**src/rtl/seq_bcd_to_bin_pkg.sv**
```systemverilog
// Shared constants and state encoding for the sequential BCD-to-binary converter.
// Digit geometry, reverse double-dabble correction constants and the FSM enum live here.
package seq_bcd_to_bin_pkg;

    localparam int          DIGIT_W     = 4;
    localparam logic [3:0]  CORR_THRESH = 4'd8;
    localparam logic [3:0]  CORR_SUB    = 4'd3;
    localparam logic [3:0]  DIGIT_MAX   = 4'd9;

    typedef enum logic [1:0] {
        ST_IDLE   = 2'd0,
        ST_CHECK  = 2'd1,
        ST_SHIFT  = 2'd2,
        ST_FINISH = 2'd3
    } state_t;

    function automatic logic digit_invalid(input logic [DIGIT_W-1:0] d);
        return d > DIGIT_MAX;
    endfunction

endpackage

```
**src/rtl/seq_bcd_to_bin_if.sv**
```systemverilog
// Start/done handshake bundle between the digit-entry controller (master)
// and the converter (slave), carrying the BCD operand and the converted result.
interface seq_bcd_to_bin_if #(
    parameter int DIGITS = 5,
    parameter int BIN_W  = 17
);

    logic                  start;
    logic [4*DIGITS-1:0]   bcd;
    logic                  negative;
    logic                  busy;
    logic                  done;
    logic                  valid;
    logic                  error;
    logic [BIN_W-1:0]      magnitude;
    logic [BIN_W:0]        value;

    modport master (
        output start, bcd, negative,
        input  busy, done, valid, error, magnitude, value
    );

    modport slave (
        input  start, bcd, negative,
        output busy, done, valid, error, magnitude, value
    );

endinterface

```
**src/rtl/seq_bcd_to_bin_bcd_digit_corrector.sv**
```systemverilog
// One BCD digit of the reverse double-dabble step: after the right shift,
// a digit that landed at 8 or above has 3 subtracted.
module bcd_digit_corrector
    import seq_bcd_to_bin_pkg::*;
(
    input  logic [DIGIT_W-1:0] i_digit,
    output logic [DIGIT_W-1:0] o_digit
);

    assign o_digit = (i_digit >= CORR_THRESH) ? (i_digit - CORR_SUB) : i_digit;

endmodule

```
**src/rtl/seq_bcd_to_bin.sv**
```systemverilog
// Sequential reverse double-dabble: signed packed-BCD entry in, binary magnitude
// and two's-complement value out, using a start/busy/done/valid handshake.
module seq_bcd_to_bin
    import seq_bcd_to_bin_pkg::*;
#(
    parameter int DIGITS = 5,
    parameter int BIN_W  = 17
) (
    input  logic               clk,
    input  logic               rst,
    seq_bcd_to_bin_if.slave    bus
);

    localparam int BCD_W = DIGIT_W * DIGITS;
    localparam int CNT_W = $clog2(BIN_W + 1);
    localparam logic [CNT_W-1:0] LAST_SHIFT = CNT_W'(BIN_W - 1);

    state_t                r_state;
    logic [BCD_W-1:0]      r_bcd;
    logic [BIN_W-1:0]      r_bin;
    logic                  r_neg;
    logic                  r_err;
    logic [CNT_W-1:0]      r_cnt;

    logic                  r_busy;
    logic                  r_done;
    logic                  r_valid;
    logic                  r_error;
    logic [BIN_W-1:0]      r_mag;
    logic [BIN_W:0]        r_value;

    logic [BCD_W+BIN_W-1:0] w_shift;
    logic [BCD_W-1:0]       w_shift_bcd;
    logic [BIN_W-1:0]       w_shift_bin;
    logic [BCD_W-1:0]       w_corr_bcd;
    logic [DIGITS-1:0]      w_bad;
    logic                   w_any_bad;
    logic [BIN_W:0]         w_bin_ext;
    logic [BIN_W:0]         w_bin_neg;

    // The whole working register moves right as one word; bits leaving the
    // lowest BCD digit enter the top of the binary accumulator.
    assign w_shift     = {r_bcd, r_bin} >> 1;
    assign w_shift_bcd = w_shift[BCD_W+BIN_W-1 -: BCD_W];
    assign w_shift_bin = w_shift[BIN_W-1:0];

    generate
        for (genvar gi = 0; gi < DIGITS; gi++) begin : g_digit
            bcd_digit_corrector u_corr (
                .i_digit (w_shift_bcd[gi*DIGIT_W +: DIGIT_W]),
                .o_digit (w_corr_bcd[gi*DIGIT_W +: DIGIT_W])
            );
            assign w_bad[gi] = digit_invalid(r_bcd[gi*DIGIT_W +: DIGIT_W]);
        end
    endgenerate

    assign w_any_bad = |w_bad;
    assign w_bin_ext = {1'b0, r_bin};
    assign w_bin_neg = -w_bin_ext;

    always_ff @(posedge clk or posedge rst) begin
        if (rst) begin
            r_state <= ST_IDLE;
            r_bcd   <= '0;
            r_bin   <= '0;
            r_neg   <= 1'b0;
            r_err   <= 1'b0;
            r_cnt   <= '0;
            r_busy  <= 1'b0;
            r_done  <= 1'b0;
            r_valid <= 1'b0;
            r_error <= 1'b0;
            r_mag   <= '0;
            r_value <= '0;
        end else begin
            r_done <= 1'b0;
            case (r_state)
                ST_IDLE: begin
                    if (bus.start) begin
                        r_bcd   <= bus.bcd;
                        r_bin   <= '0;
                        r_neg   <= bus.negative;
                        r_valid <= 1'b0;
                        r_error <= 1'b0;
                        r_busy  <= 1'b1;
                        r_state <= ST_CHECK;
                    end
                end
                ST_CHECK: begin
                    r_cnt <= '0;
                    if (w_any_bad) begin
                        r_err   <= 1'b1;
                        r_state <= ST_FINISH;
                    end else begin
                        r_err   <= 1'b0;
                        r_state <= ST_SHIFT;
                    end
                end
                ST_SHIFT: begin
                    r_bcd <= w_corr_bcd;
                    r_bin <= w_shift_bin;
                    r_cnt <= r_cnt + 1'b1;
                    if (r_cnt == LAST_SHIFT) begin
                        r_state <= ST_FINISH;
                    end
                end
                ST_FINISH: begin
                    // Negative zero needs no special case: -0 is 0 in two's complement.
                    if (r_err) begin
                        r_mag   <= '0;
                        r_value <= '0;
                        r_error <= 1'b1;
                    end else begin
                        r_mag   <= r_bin;
                        r_value <= r_neg ? w_bin_neg : w_bin_ext;
                        r_error <= 1'b0;
                    end
                    r_done  <= 1'b1;
                    r_valid <= 1'b1;
                    r_busy  <= 1'b0;
                    r_state <= ST_IDLE;
                end
                default: begin
                    r_state <= ST_IDLE;
                end
            endcase
        end
    end

    assign bus.busy      = r_busy;
    assign bus.done      = r_done;
    assign bus.valid     = r_valid;
    assign bus.error     = r_error;
    assign bus.magnitude = r_mag;
    assign bus.value     = r_value;

endmodule

```
**src/flat_wrapper.sv**
```systemverilog
// flat-port wrapper written by rule: the top's interface ports become plain ports
module seq_bcd_to_bin_flat import seq_bcd_to_bin_pkg::*;
#(
    parameter int DIGITS = 5,
    parameter int BIN_W  = 17
)
  (clk, rst, bus_start, bus_bcd, bus_negative, bus_busy, bus_done, bus_valid, bus_error, bus_magnitude, bus_value);
  seq_bcd_to_bin_if #(.DIGITS(DIGITS), .BIN_W(BIN_W)) bus_i ();
  input  logic clk;
  input  logic rst;
  input wire logic [$bits(bus_i.start)-1:0] bus_start;
  input wire logic [$bits(bus_i.bcd)-1:0] bus_bcd;
  input wire logic [$bits(bus_i.negative)-1:0] bus_negative;
  output wire logic [$bits(bus_i.busy)-1:0] bus_busy;
  output wire logic [$bits(bus_i.done)-1:0] bus_done;
  output wire logic [$bits(bus_i.valid)-1:0] bus_valid;
  output wire logic [$bits(bus_i.error)-1:0] bus_error;
  output wire logic [$bits(bus_i.magnitude)-1:0] bus_magnitude;
  output wire logic [$bits(bus_i.value)-1:0] bus_value;
  assign bus_i.start = bus_start;
  assign bus_i.bcd = bus_bcd;
  assign bus_i.negative = bus_negative;
  assign bus_busy = bus_i.busy;
  assign bus_done = bus_i.done;
  assign bus_valid = bus_i.valid;
  assign bus_error = bus_i.error;
  assign bus_magnitude = bus_i.magnitude;
  assign bus_value = bus_i.value;
  seq_bcd_to_bin #(.DIGITS(DIGITS), .BIN_W(BIN_W)) u_core (.clk(clk), .rst(rst), .bus(bus_i));
endmodule
```
**config.mk**
```make
export PLATFORM = ihp-sg13g2
export DESIGN_NAME = seq_bcd_to_bin_flat
export DESIGN_NICKNAME = d
export VERILOG_FILES = /design/src/rtl/seq_bcd_to_bin_pkg.sv /design/src/rtl/seq_bcd_to_bin_if.sv /design/src/rtl/seq_bcd_to_bin_bcd_digit_corrector.sv /design/src/rtl/seq_bcd_to_bin.sv /design/src/flat_wrapper.sv
export SDC_FILE = /design/constraint.sdc
export NUM_CORES = 1
export LEC_CHECK = 0
export BUFFER_PORTS_ARGS = -buffer_cell sg13g2_buf_2
export CORE_UTILIZATION = 35
export DETAILED_ROUTE_END_ITERATION = 8
export PLACE_DENSITY = 0.65
export SYNTH_ARGS = -nofsm -noshare
export SYNTH_HDL_FRONTEND = slang
export SYNTH_SLANG_ARGS = --single-unit
```
**constraint.sdc**
```tcl
create_clock -name clk -period 2.05 [get_ports clk]
set_input_delay 0.205 -clock clk [delete_from_list [all_inputs] [get_ports clk]]
set_output_delay 0.205 -clock clk [all_outputs]
set_load 0.1 [all_outputs]
```
* Word level (Yosys, flattened, before mapping)
Index checks and enable logic that the tools add are counted.
Word-level totals: logic and storage cells 69, bits of input ports 24, register bits after elaboration 85
Cells by class: muxes and demuxes 25, add/subtract/negate cells 7, equal/unequal tests 6, order comparisons 10, reductions and logical operators 9
Operators with widths (count):
- $pmux W20 S2 | 1
- $mux W18 | 2
- $mux W17 | 2
- $pmux W17 S2 | 1
- $gt A4 B4 Y1 const B | 5
- $mux W20 | 1
- $mux W4 | 5
- $neg A17 Y18 | 1
- $ge A4 B4 Y1 const B | 4
- $sub A4 B2 Y4 const B | 4
- $pmux W5 S2 | 1
- $pmux W2 S4 | 1
- $reduce_and A2 Y1 | 4
- $mux W1 | 6
- $pmux W1 S2 | 3
- $reduce_bool A2 Y1 | 3
- $add A5 B1 Y5 const B | 1
- $eq A5 B5 Y1 const B | 1
- $reduce_or A5 Y1 | 1
- $eq A2 B2 Y1 const B | 2
- $ge A3 B4 Y1 const B | 1
- $mux W2 | 2
- $sub A3 B2 Y4 const B | 1
- $eq A2 B1 Y1 const B | 1
- 3 further kinds | 3

* Depth between registers and ports, before layout
Gate-level depths: netlist of run 1.
word-level depth 4, gate-level depth with buffers 7

* Hierarchy
From an unflattened synthesis of run 1, not the netlist that was laid out.
Unflattened totals: cells, all modules 489, area, all modules 7824.3 um2
Modules (own cells, without submodules):
- seq_bcd_to_bin | area each 7361.6 um2, seq. area each 4115.1 um2, cells an instance 449, instances 1
- bcd_digit_corrector | area each 92.5 um2, seq. area each 0.0 um2, cells an instance 8, instances 5

* Least setup slack after synthesis of run 1
No wires, ideal clock.
path kind register to output, from reg u_core.r_value[0], in the netlist u_core.bus.value[0], to out bus_value[0], arrival time 870 ps, data required time 1845 ps, cell stages (with the launch flop) 2, slack 975 ps, cells stage by stage dfrbpq_1 -> buf_1
RTL lines:
- from (decl) | line seq_bcd_to_bin.sv:30 | logic [BIN_W:0] r_value;
- from (signal assigned) | line seq_bcd_to_bin.sv:115 | r_value <= r_neg ? w_bin_neg : w_bin_ext;
- to (decl) | line flat_wrapper.sv:19 | output wire logic [$bits(bus_i.value)-1:0] bus_value;
No word-level cell between the ends.

* Worst setup path in the final report of run 1
from reg u_core.r_state[1], to reg u_core.r_bcd[5]
On the way: longest elaborated chain between the ends 3, elaborated cells on any way between the ends 6
RTL lines:
- from (decl) | line seq_bcd_to_bin.sv:18 | state_t r_state;
- from (signal assigned) | line seq_bcd_to_bin.sv:63 | r_state <= ST_IDLE;
- from (signal assigned) | line seq_bcd_to_bin.sv:86 | r_state <= ST_CHECK;
- from (signal assigned) | line seq_bcd_to_bin.sv:93 | r_state <= ST_FINISH;
- $eq A2 B2 Y1 / $logic_not A2 Y1 (equally long branches) | line seq_bcd_to_bin.sv:77 | case (r_state)
- $reduce_bool A2 Y1 (no line) / $ne A2 B2 Y1 (equally long branches)
- $reduce_and A2 Y1 (no line)
- to (signal assigned) | line seq_bcd_to_bin.sv:80 | r_bcd <= bus.bcd;
- to (signal assigned) | line seq_bcd_to_bin.sv:100 | r_bcd <= w_corr_bcd;
- to (decl) | line seq_bcd_to_bin.sv:19 | logic [BCD_W-1:0] r_bcd;
Several ways; a longest one is shown, not always the timed one. A chain may end at the register's enable or synchronous reset.

==> results of run 1 <==
-- power breakdown --
part / total (mW) / internal, mW / switching, mW
clock network: 1.72 / 1.19 / 0.536
logic: 2.27 / 0.654 / 1.62
registers: 3.20 / 2.92 / 0.278
-- flip-flops by register name, summed over array words and instances (netlist names) --
name                  flops
u_core.bus.magnitude     16
u_core.bus.error          1
u_core.bus.valid          1
u_core.r_err              1
u_core.r_state            2
u_core.r_bin             17
u_core.bus.busy           1
u_core.bus.done           1
u_core.r_cnt              5
u_core.r_bcd             20
u_core.bus.value         18
u_core.r_neg              1
-- worst max path at each step --
stage | end | slack [ps] | cells past startpoint
floorplan | u_core.bus.busy | 180 | 1
global placement | u_core.r_bcd[5] | 680 | 6
detailed placement | u_core.r_bcd[5] | 630 | 6
CTS | u_core.r_bcd[5] | 610 | 6
global route | u_core.bus.value[15] | 540 | 4
finish | u_core.r_bcd[5] | 620 | 6
-- layer usage --
layer | wire length (µm) | up-vias
Metal2 | 8150 | 1831
Metal4 | 482 | 0
Metal3 | 7180 | 87
Metal5 | 0 | -
Metal1 | - | 1953
-- cells by family after synthesis --
kind of cell | after synthesis
simple gates | 160
mux | 5
flops | 84
compound gates | 138
buf+inv | 99
xor+xnor | 8
-- through the flow --
| step | hold slack [ps] | instance area (µm²) | util [%] | power (mW) | setup WS (ps) |
|---|---|---|---|---|---|
| after detailed placement | 276 | 8400 | 38.1 | 5.47 | 630 |
| after global routing | 69.6 | 9210 | 41.9 | 7.56 | 536 |
| after global placement | 272 | 8400 | 38.1 | 5.42 | 683 |
| after CTS | 61.2 | 9210 | 41.9 | 7.21 | 606 |
| after floorplan | 263 | 7830 | - | 4.90 | 182 |
| final | 82.7 | 9210 | 41.9 | 7.19 | 615 |
-- layout make-up --
class	instances	area, µm²
fillers	1382	12800
inverters	55	299
multi-input cells	311	3040
clock buffers	17	749
repair buffers	114	942
clock inverters	12	65.3
flip-flops and latches	84	4120
-- synth_stat cells (4+ instances only) --
| cell type | instances |
|---|---|
| a221oi_1 | 6 |
| o21ai_1 | 66 |
| nand3_1 | 19 |
| a21o_1 | 8 |
| and3_1 | 5 |
| inv_1 | 55 |
| nand3b_1 | 5 |
| buf_2 | 5 |
| xnor2_1 | 8 |
| dfrbpq_1 | 84 |
| nor2_1 | 20 |
| nor3_1 | 24 |
| nand2_1 | 46 |
| nand4_1 | 10 |
| a21oi_1 | 19 |
| nor4_1 | 4 |
| a22oi_1 | 39 |
| buf_1 | 36 |
| mux2_1 | 5 |
| nand2b_1 | 11 |
| and2_1 | 4 |
-- worst register-to-register path, delay by kind of cell, from the launching register on --
family                 cells  stage delay [ps]
buffers and inverters      3              520
AOI/OAI and AO/OA          3              530
DFF                        1              260
==> flow_summary.yaml, run 1 <==
synth:
  syn_nets: 518
  mappedNetlistArea_um2: 7830
  synth-compound-area-share_pct: 17.7
  netlist_top_cells_area: "dfrbpq_1, o21ai_1, a22oi_1"
  synth_top_area_share_pct: 52.6
  synth_area_per_cell_um2: 15.9
  yosysWarnings: 1
  yosys.area_share.simple_pct: 18.5
  ys.flop_type: "dfrbpq_1"
  netlist_instances: 494
  synth_comb_area_leader: "simple AND/OR/NAND/NOR gates"
  muxShareOfSynthArea_pct: 1.16
  synth.distinct_cells: 28
  yosys.area.top_type: "dfrbpq_1"
  ys_ff_latch: 84
  synthXorXnorAreaFrac_pct: 1.48
  yosysSeqAreaShare_pct: 52.6
die:
  io_pins: 63
  core_area_um2: 22000
  n_tap_cell: 0
  rows: 39
  die_w_um: 185
  dieArea_um2: 34100
  start_util_pct: 35.6
  die_y_um: 185
critical_path:
  r2r-start: "u_core.r_state[1]"
  worstReg2RegEnd: "u_core.r_bcd[5]"
  critPathMaxStageDelay_ps: 300
  worstRegToRegCells: 6
  cpMaxStageDelayCell: "a21oi_1"
  arrival_ps: 1600
  reg2reg_slack_ps: 620
  cp_cell_sequence: "buf_1 > inv_1 > a21oi_1 > buf_1 > o21ai_1 > a221oi_1"
  startpoint: "u_core.r_state[1]"
  path_common_cell: "buf_1"
  critPathBufInv: 3
  worst-setup-path-type: "reg -> reg"
  worstPathRequired_ps: 2220
  critPathCaptureType: "flip-flop"
  cp_top_family: "compound AO/OA/AOI/OAI gates"
  worst-path-max-fanout: 8
  cp-start-kind: "flip-flop"
clock_tree:
  clkTransAtPathRegs_ps: 30
  cts_hold_buf: 0
  numCtsBuffers: 17
  cts_root_buf: "buf_8"
  clk_path_buf_depth: 2
  cts_resized: 0
  htreeDepth: 4
  cts_setup_buffers: 0
  cts_tree: "built"
  clk_latency_ps: 310
  cts.sinks: 84
global_route:
  grt_pass1_vias: 3964
  grt_antenna_before_repair: 0
  gr-max-usage-layer: "Metal2"
  grtUsagemetal3_pct: 10.5
  grt_pass1_wl_mm: 25.5
  use_metal4_pct: 0
  gr-usage-metal2_pct: 16.0
  grt_use_total_pct: 6.49
  grt_max_degree: 17
  grt-ovfl-total: 0
pwr:
  ir_drop_mv: 32.1
  powerDensity_nw_per_um2: 781
  p_leak_nw: 848
cells_and_area:
  mostFrequentLayoutCell: "dfrbpq_1"
  mostFrequentLayoutCells: "dfrbpq_1, inv_1, o21ai_1, buf_2, buf_1"
  syn2layout_area_growth_pct: 17.6
  final_cells: 593
  num_antenna_cells: 0
  layout.nets: 607
  drive_gt1_share_pct: 14.2
run_status:
  run_status: "finished, violations left"
  violations: "fanout limit"
timing:
  skew_ps: 19.7
  slew_viol_final: 0
  worstMarginPinSlew_ps: 383
  setup_viol: 0
  period_needed_ps: 1430
  relSlewSlack_pct: 84.7
  finalHoldViolations: 0
  max_freq_mhz: 697
  rsz0062_at_grt: "false"
  fanout_violations: 1
  tns_ps: 0
  fin_crit_sh_pct: 70.0
drt:
  firstDrtPassIters: 4
  ant_nets: 0
  routedWlPerCell_um: 26.7
  wl_mm: 15.8
  via_count: 3871
  vias_per_cell: 6.53
  drc_errors: 0
  drt-initial-drc-count: 216
place:
  hpwl_mm: 12.2
  gp_congestion: 0.509
  io_buffers: 62
  dp_cells: 564
flow_run:
  drv_cap: 0
worst_hold_path:
  hold_end: "u_core.r_neg"
  hold_path_depth: 3
  min_from: "bus_negative"
  hold_class: "in -> reg"
Note: power is estimated with default switching activity, not from simulation.
==> run 2, diff against run 1 <==
--- a/config.mk
+++ b/config.mk
@@ -5,10 +5,11 @@
 export SDC_FILE = /design/constraint.sdc
 export NUM_CORES = 1
 export LEC_CHECK = 0
+export ABC_AREA = 1
 export BUFFER_PORTS_ARGS = -buffer_cell sg13g2_buf_2
 export CORE_UTILIZATION = 35
 export DETAILED_ROUTE_END_ITERATION = 8
-export PLACE_DENSITY = 0.65
+export PLACE_DENSITY = 0.67
 export SYNTH_ARGS = -nofsm -noshare
 export SYNTH_HDL_FRONTEND = slang
 export SYNTH_SLANG_ARGS = --single-unit
==> constraint.sdc (replaced) <==
create_clock -name clk -period 1.3 [get_ports clk]
set_input_delay 0.13 -clock clk [delete_from_list [all_inputs] [get_ports clk]]
set_output_delay 0.13 -clock clk [all_outputs]
set_load 0.1 [all_outputs]
==> run 2 against run 1 <==
  * The run ends with fanout limit, setup timing unresolved
  * Worst hold slack worse by 65 ps
  * Core utilization increased by 2.4 points
  * Final area is 0.32% lower
  * First-iteration DRC count is 38% lower
  * Largest power group unchanged
  * Clock power is 57% higher
  * Largest cell class unchanged
==> flow_summary.yaml, run 2 <==
timing:
  skew_ps: 7.48
  slew_viol_final: 0
  worstMarginPinSlew_ps: 229
  period_needed_ps: 1320
  setup_viol: 2
  relSlewSlack_pct: 90.9
  finalHoldViolations: 0
  fanout_violations: 1
  rsz0062_at_grt: "true"
  fin_crit_sh_pct: 101
  max_freq_mhz: 758
  fin_ws_ps: -19.4
clock_tree:
  cts_hold_buf: 0
  clk_path_buf_depth: 2
  cts.sinks: 84
  numCtsBuffers: 17
  clkTransAtPathRegs_ps: 30
  clk_latency_ps: 300
  cts_tree: "built"
  cts_root_buf: "buf_8"
  htreeDepth: 4
drt:
  firstDrtPassIters: 4
  metal3RoutedLength_mm: 6.47
  drc_errors: 0
  wl_mm: 14.5
  wl_metal4_um: 270
  drt-initial-drc-count: 133
  vias_per_cell: 5.90
  ant_nets: 0
  metal2_length_mm: 7.79
  via_count: 3643
  routedWlPerCell_um: 23.6
pwr:
  seqPwrFrac_pct: 44.9
  p_int_mw: 7.30
  p_leak_nw: 773
  switching_share_pct: 32.0
  switchingPower_mw: 3.43
  powerDensity_nw_per_um2: 1170
  power_mw: 10.7
  clockPowerShare_pct: 25.1
  pwr-share-comb_pct: 29.9
  ir_drop_mv: 65.2
die:
  n_tap_cell: 0
  core_area_um2: 20800
  start_util_pct: 35.5
  die_y_um: 180
  io_pins: 63
  die_w_um: 180
  rows: 38
  dieArea_um2: 32500
cells_and_area:
  drive_gt1_share_pct: 16.5
  fillers: 1272
  syn2layout_area_growth_pct: 24.5
  layout.nets: 631
  largest_reg_flops: 20
  regArea_um2: 4120
  multi_input_area_um2: 2800
  mostFrequentLayoutCells: "o21ai_1, dfrbpq_1, nand2_1, buf_1, buf_2"
  mostFrequentLayoutCell: "o21ai_1"
  num_antenna_cells: 0
  final_cell_area_um2: 9180
  final_cells: 617
  regMostFlops: "u_core.r_bcd"
synth:
  synth.most_common_cell: "o21ai_1"
  synth_area_per_cell_um2: 15.6
  yosysWarnings: 1
  yosys.area.top_type: "dfrbpq_1"
  synth_common_cells: "o21ai_1, dfrbpq_1, nand2_1"
  synth.distinct_cells: 19
  yosysSeqAreaShare_pct: 55.8
  netlist_instances: 473
  mappedNetlistArea_um2: 7370
  synth_top_area_share_pct: 55.8
  ys_ff_latch: 84
  ys.flop_type: "dfrbpq_1"
  syn_nets: 497
  netlist_top_cells_area: "dfrbpq_1, o21ai_1, nand2_1"
critical_path:
  arrival_ps: 1500
  worst-setup-path-type: "reg -> reg"
  worst-path-max-fanout: 4
  cp-start-kind: "flip-flop"
  worstPathRequired_ps: 1480
  critPathCaptureType: "flip-flop"
worst_hold_path:
  hold_class: "in -> reg"
global_route:
  grt_max_degree: 17
  grt_use_total_pct: 6.19
  grt_pass1_wl_mm: 23.7
  grt-ovfl-total: 0
  grt_antenna_before_repair: 0
  grt_pass1_vias: 3776
place:
  gp_congestion: 0.499
  hpwl_mm: 11.3
  placed_cell_area_um2: 8300
  dp_cells: 583
  place_ws_ps: -27.4
  io_buffers: 62
flow_run:
  drv_cap: 0
run_status:
  violations: "fanout limit, setup timing"
  run_status: "finished, violations left"
## run 2: cell count changes in the layout (fill, tap and decap cells not counted), sizes merged, moves of 11 or more
cell | previous run | this run
buf | 131 | 154
nand2 | 46 | 79
nor3 | 24 | 7
o21ai | 66 | 96
nor2 | 20 | 31
a22oi | 39 | 13
a21o | 8 | 19
## run 2: path summary, 6_finish.rpt
check	startpoint	endpoint	slack, ps	cells after the start
max	u_core.r_bin[0]	u_core.bus.value[16]	-20	11
max in group asynchronous	rst	u_core.bus.magnitude[14]	750	4
min	bus_bcd[19]	u_core.r_bcd[19]	20	3
max reg2reg	u_core.r_bin[0]	u_core.bus.value[16]	-20	11
min reg2reg	u_core.bus.magnitude[6]	u_core.bus.magnitude[6]	290	2
min in group asynchronous	rst	u_core.r_state[0]	200	3
## run 2: worst max-delay path, cell delays in order (launching register included)
cell	delay [ps]
dfrbpq_2	180
nor2_2	60
nand4_1	140
nor3_2	130
nand4_1	110
buf_2	110
nor3_2	150
nand3_1	130
nand2_2	60
nand2_2	60
nand2_2	40
nand2_2	40
## run 2: routing by layer
| metal | GRT usage (%) | vias to the layer above | share of wire, % |
|---|---|---|---|
| Metal5 | 0 | - | 0 |
| Metal4 | 0 | 0 | 1.9 |
| Metal3 | 9.80 | 57 | 45 |
| Metal2 | 15.6 | 1658 | 54 |
| Metal1 | - | 1928 | - |
## run 2: cell type report
| class | count | share of cell area (%) |
|---|---|---|
| Timing Repair Buffer | 137 | 12.2 |
| Sequential cell | 84 | 44.9 |
| Inverter | 59 | 3.60 |
| Clock buffer | 17 | 8.16 |
| Clock inverter | 12 | 0.711 |
| Multi-Input combinational cell | 308 | 30.5 |
## run 2: repair_timing
item,4_1_cts,5_1_grt
pin swaps,1,5
endpoints found under the setup margin,2,10
setup buffers,2,3
resized for setup,0,11
## run 2: through the flow
stage,hold slack (ps),TNS [ps],util (%)
global route,8.61,-1110,44.2
finish,17.7,-34.9,44.2
global placement,278,0,40.0
floorplan,233,0,-
detailed placement,281,-54.6,40.0
CTS,7.35,0,44.0
## run 2: cell families after synthesis
group                  count (synthesis)  synth area share (%)
AND/OR/NAND/NOR                      148                  16.1
AO/OA/AOI/OAI                        152                  20.0
buffers and inverters                 81                  6.55
flip-flops                            84                  55.8
XOR/XNOR                               8                  1.57
## run 2: power groups by stage
stage                     clock [mW]  combinational, mW  sequential [mW]
after detailed placement           0               3.13             4.85
after global placement             0               3.06             4.83
after global routing            2.85               3.53             4.89
after floorplan                    0               1.67             5.40
after CTS                       2.74               3.16             4.82
final                           2.70               3.21             4.82
==> run 3, diff against run 2 <==
--- a/config.mk
+++ b/config.mk
@@ -10,6 +10,7 @@
 export CORE_UTILIZATION = 35
 export DETAILED_ROUTE_END_ITERATION = 8
 export PLACE_DENSITY = 0.67
+export SKIP_LAST_GASP = 1
 export SYNTH_ARGS = -nofsm -noshare
 export SYNTH_HDL_FRONTEND = slang
 export SYNTH_SLANG_ARGS = --single-unit
==> run 3 against run 2 <==
  * The flow still finishes with violations (fanout limit, setup timing)
  * Worst hold slack is essentially flat
  * Register-to-register slack is essentially flat
  * Non-clock buffer count stayed put
  * Power shrank 0.20%
  * Final area barely moved
  * Sequential power hardly changed
  * Setup slack worse by 5.6 ps
  * Count of clock-buffer cells in the layout did not move
  * Critical path type unchanged
  * Largest cell class unchanged
  * Largest power group unchanged
  * Highest routed layer unchanged
==> flow_summary.yaml, run 3 (synthesis results as in run 2) <==
run_status:
  run_status: "finished, violations left"
  violations: "fanout limit, setup timing"
die:
  core_area_um2: 20800
  die_w_um: 180
  start_util_pct: 35.5
  n_tap_cell: 0
  die_y_um: 180
  rows: 38
  io_pins: 63
  dieArea_um2: 32500
timing:
  rsz0062_at_grt: "true"
  fanout_violations: 1
  finalHoldViolations: 0
  fin_crit_sh_pct: 102
  skew_ps: 7.34
  tns_ps: -39.0
  period_needed_ps: 1330
  slew_viol_final: 0
  max_freq_mhz: 755
  setup_viol: 4
  holdWs_ps: 17.7
  fin_ws_ps: -25.0
  relSlewSlack_pct: 90.9
  worstMarginPinSlew_ps: 229
place:
  io_buffers: 62
  gp_congestion: 0.499
  hpwl_mm: 11.3
critical_path:
  worst-path-max-fanout: 4
  worstPathRequired_ps: 1470
  critPathCaptureType: "flip-flop"
  cp-start-kind: "flip-flop"
  worst-setup-path-type: "reg -> reg"
  arrival_ps: 1500
clock_tree:
  htreeDepth: 4
  cts.sinks: 84
  clkTransAtPathRegs_ps: 30
  clk_latency_ps: 300
  cts_tree: "built"
  cts_root_buf: "buf_8"
  clk_path_buf_depth: 2
  numCtsBuffers: 17
drt:
  via_count: 3645
  metal3RoutedLength_mm: 6.47
  metal2_length_mm: 7.75
  top_layer_used: "Metal4"
  vias_per_cell: 5.91
  routedWlPerCell_um: 23.5
  wl_mm: 14.5
  drc_errors: 0
  firstDrtPassIters: 4
  wl_metal4_um: 275
  drt-initial-drc-count: 141
  ant_nets: 0
cells_and_area:
  syn2layout_area_growth_pct: 24.4
  largest_reg_flops: 20
  layout.nets: 631
  regMostFlops: "u_core.r_bcd"
  mostFrequentLayoutCells: "o21ai_1, dfrbpq_1, nand2_1, buf_1, buf_2"
  num_antenna_cells: 0
  mostFrequentLayoutCell: "o21ai_1"
  drive_gt1_share_pct: 16.2
  final_core_util_pct: 44.2
pwr:
  power_mw: 10.7
  switching_share_pct: 31.9
  seqPwrFrac_pct: 45.0
  clockPowerShare_pct: 25.2
  powerDensity_nw_per_um2: 1170
  ir_drop_mv: 65.2
  pwr-share-comb_pct: 29.8
  switchingPower_mw: 3.41
  p_int_mw: 7.29
  p_leak_nw: 774
flow_run:
  drv_cap: 0
global_route:
  grt_use_total_pct: 6.19
  grt-ovfl-total: 0
  grt_max_degree: 17
  grt_pass1_wl_mm: 23.7
  grt_pass1_vias: 3776
  grt_antenna_before_repair: 0
worst_hold_path:
  hold_class: "in -> reg"
run 3: worst paths after layout:
path	startpoint	end	slack (ps)	depth (start not counted)
hold reg to reg	u_core.bus.magnitude[6]	u_core.bus.magnitude[6]	290	2
min in group asynchronous	rst	u_core.r_state[0]	200	3
setup reg to reg	u_core.r_bin[0]	u_core.bus.value[17]	-30	10
max in group asynchronous	rst	u_core.bus.magnitude[14]	750	4
hold / removal	bus_bcd[19]	u_core.r_bcd[19]	20	3
setup / recovery	u_core.r_bin[0]	u_core.bus.value[17]	-30	10
run 3: per-layer routing:
layer,global-route usage [%],vias up
Metal1,-,1926
Metal2,15.6,1654
Metal3,9.80,65
Metal4,0,0
Metal5,0,-
run 3: power by group through the flow:
stage	combinational, mW	clock, mW	sequential (mW)
3_5_place_dp	3.13	0	4.85
5_1_grt	3.52	2.85	4.89
2_1_floorplan	1.67	0	5.40
6_report	3.19	2.69	4.82
4_1_cts	3.16	2.74	4.82
3_3_place_gp	3.06	0	4.83
run 3: worst max-delay path, stage by stage (launching register included):
cell and delay [ps]:
dfrbpq_2 180, nor2_2 60, nand4_1 140, nor3_2 130, nand4_1 110, buf_2 110, nor3_2 150, nand3_1 130
nand2_2 60, buf_1 70, a22oi_1 50
run 3: what timing repair did:
| action | in CTS | in global routing |
|---|---|---|
| gates cloned | 0 | 0 |
| gates resized for setup | 0 | 9 |
| setup buffers | 2 | 3 |
| hold buffers | 0 | 0 |
| pin swaps | 1 | 5 |
| setup endpoints to repair | 2 | 10 |
run 3: per-stage QoR:
step / area, µm² / std cells / setup slack, ps
final: 9170 / 617 / -25.0
after global routing: 9170 / 617 / -176
after CTS: 9130 / 614 / 0.242
after detailed placement: 8300 / 583 / -27.4
after global placement: 8300 / 583 / 26.4
after floorplan: 7380 / 473 / 12.4
run 3: cell type report:
type / instances / area (µm²)
Timing Repair Buffer: 137 / 1120
Fill cell: 1272 / 11600
Sequential cell: 84 / 4120
Clock inverter: 12 / 65.3
Multi-Input combinational cell: 308 / 2790
Inverter: 59 / 330
Clock buffer: 17 / 749
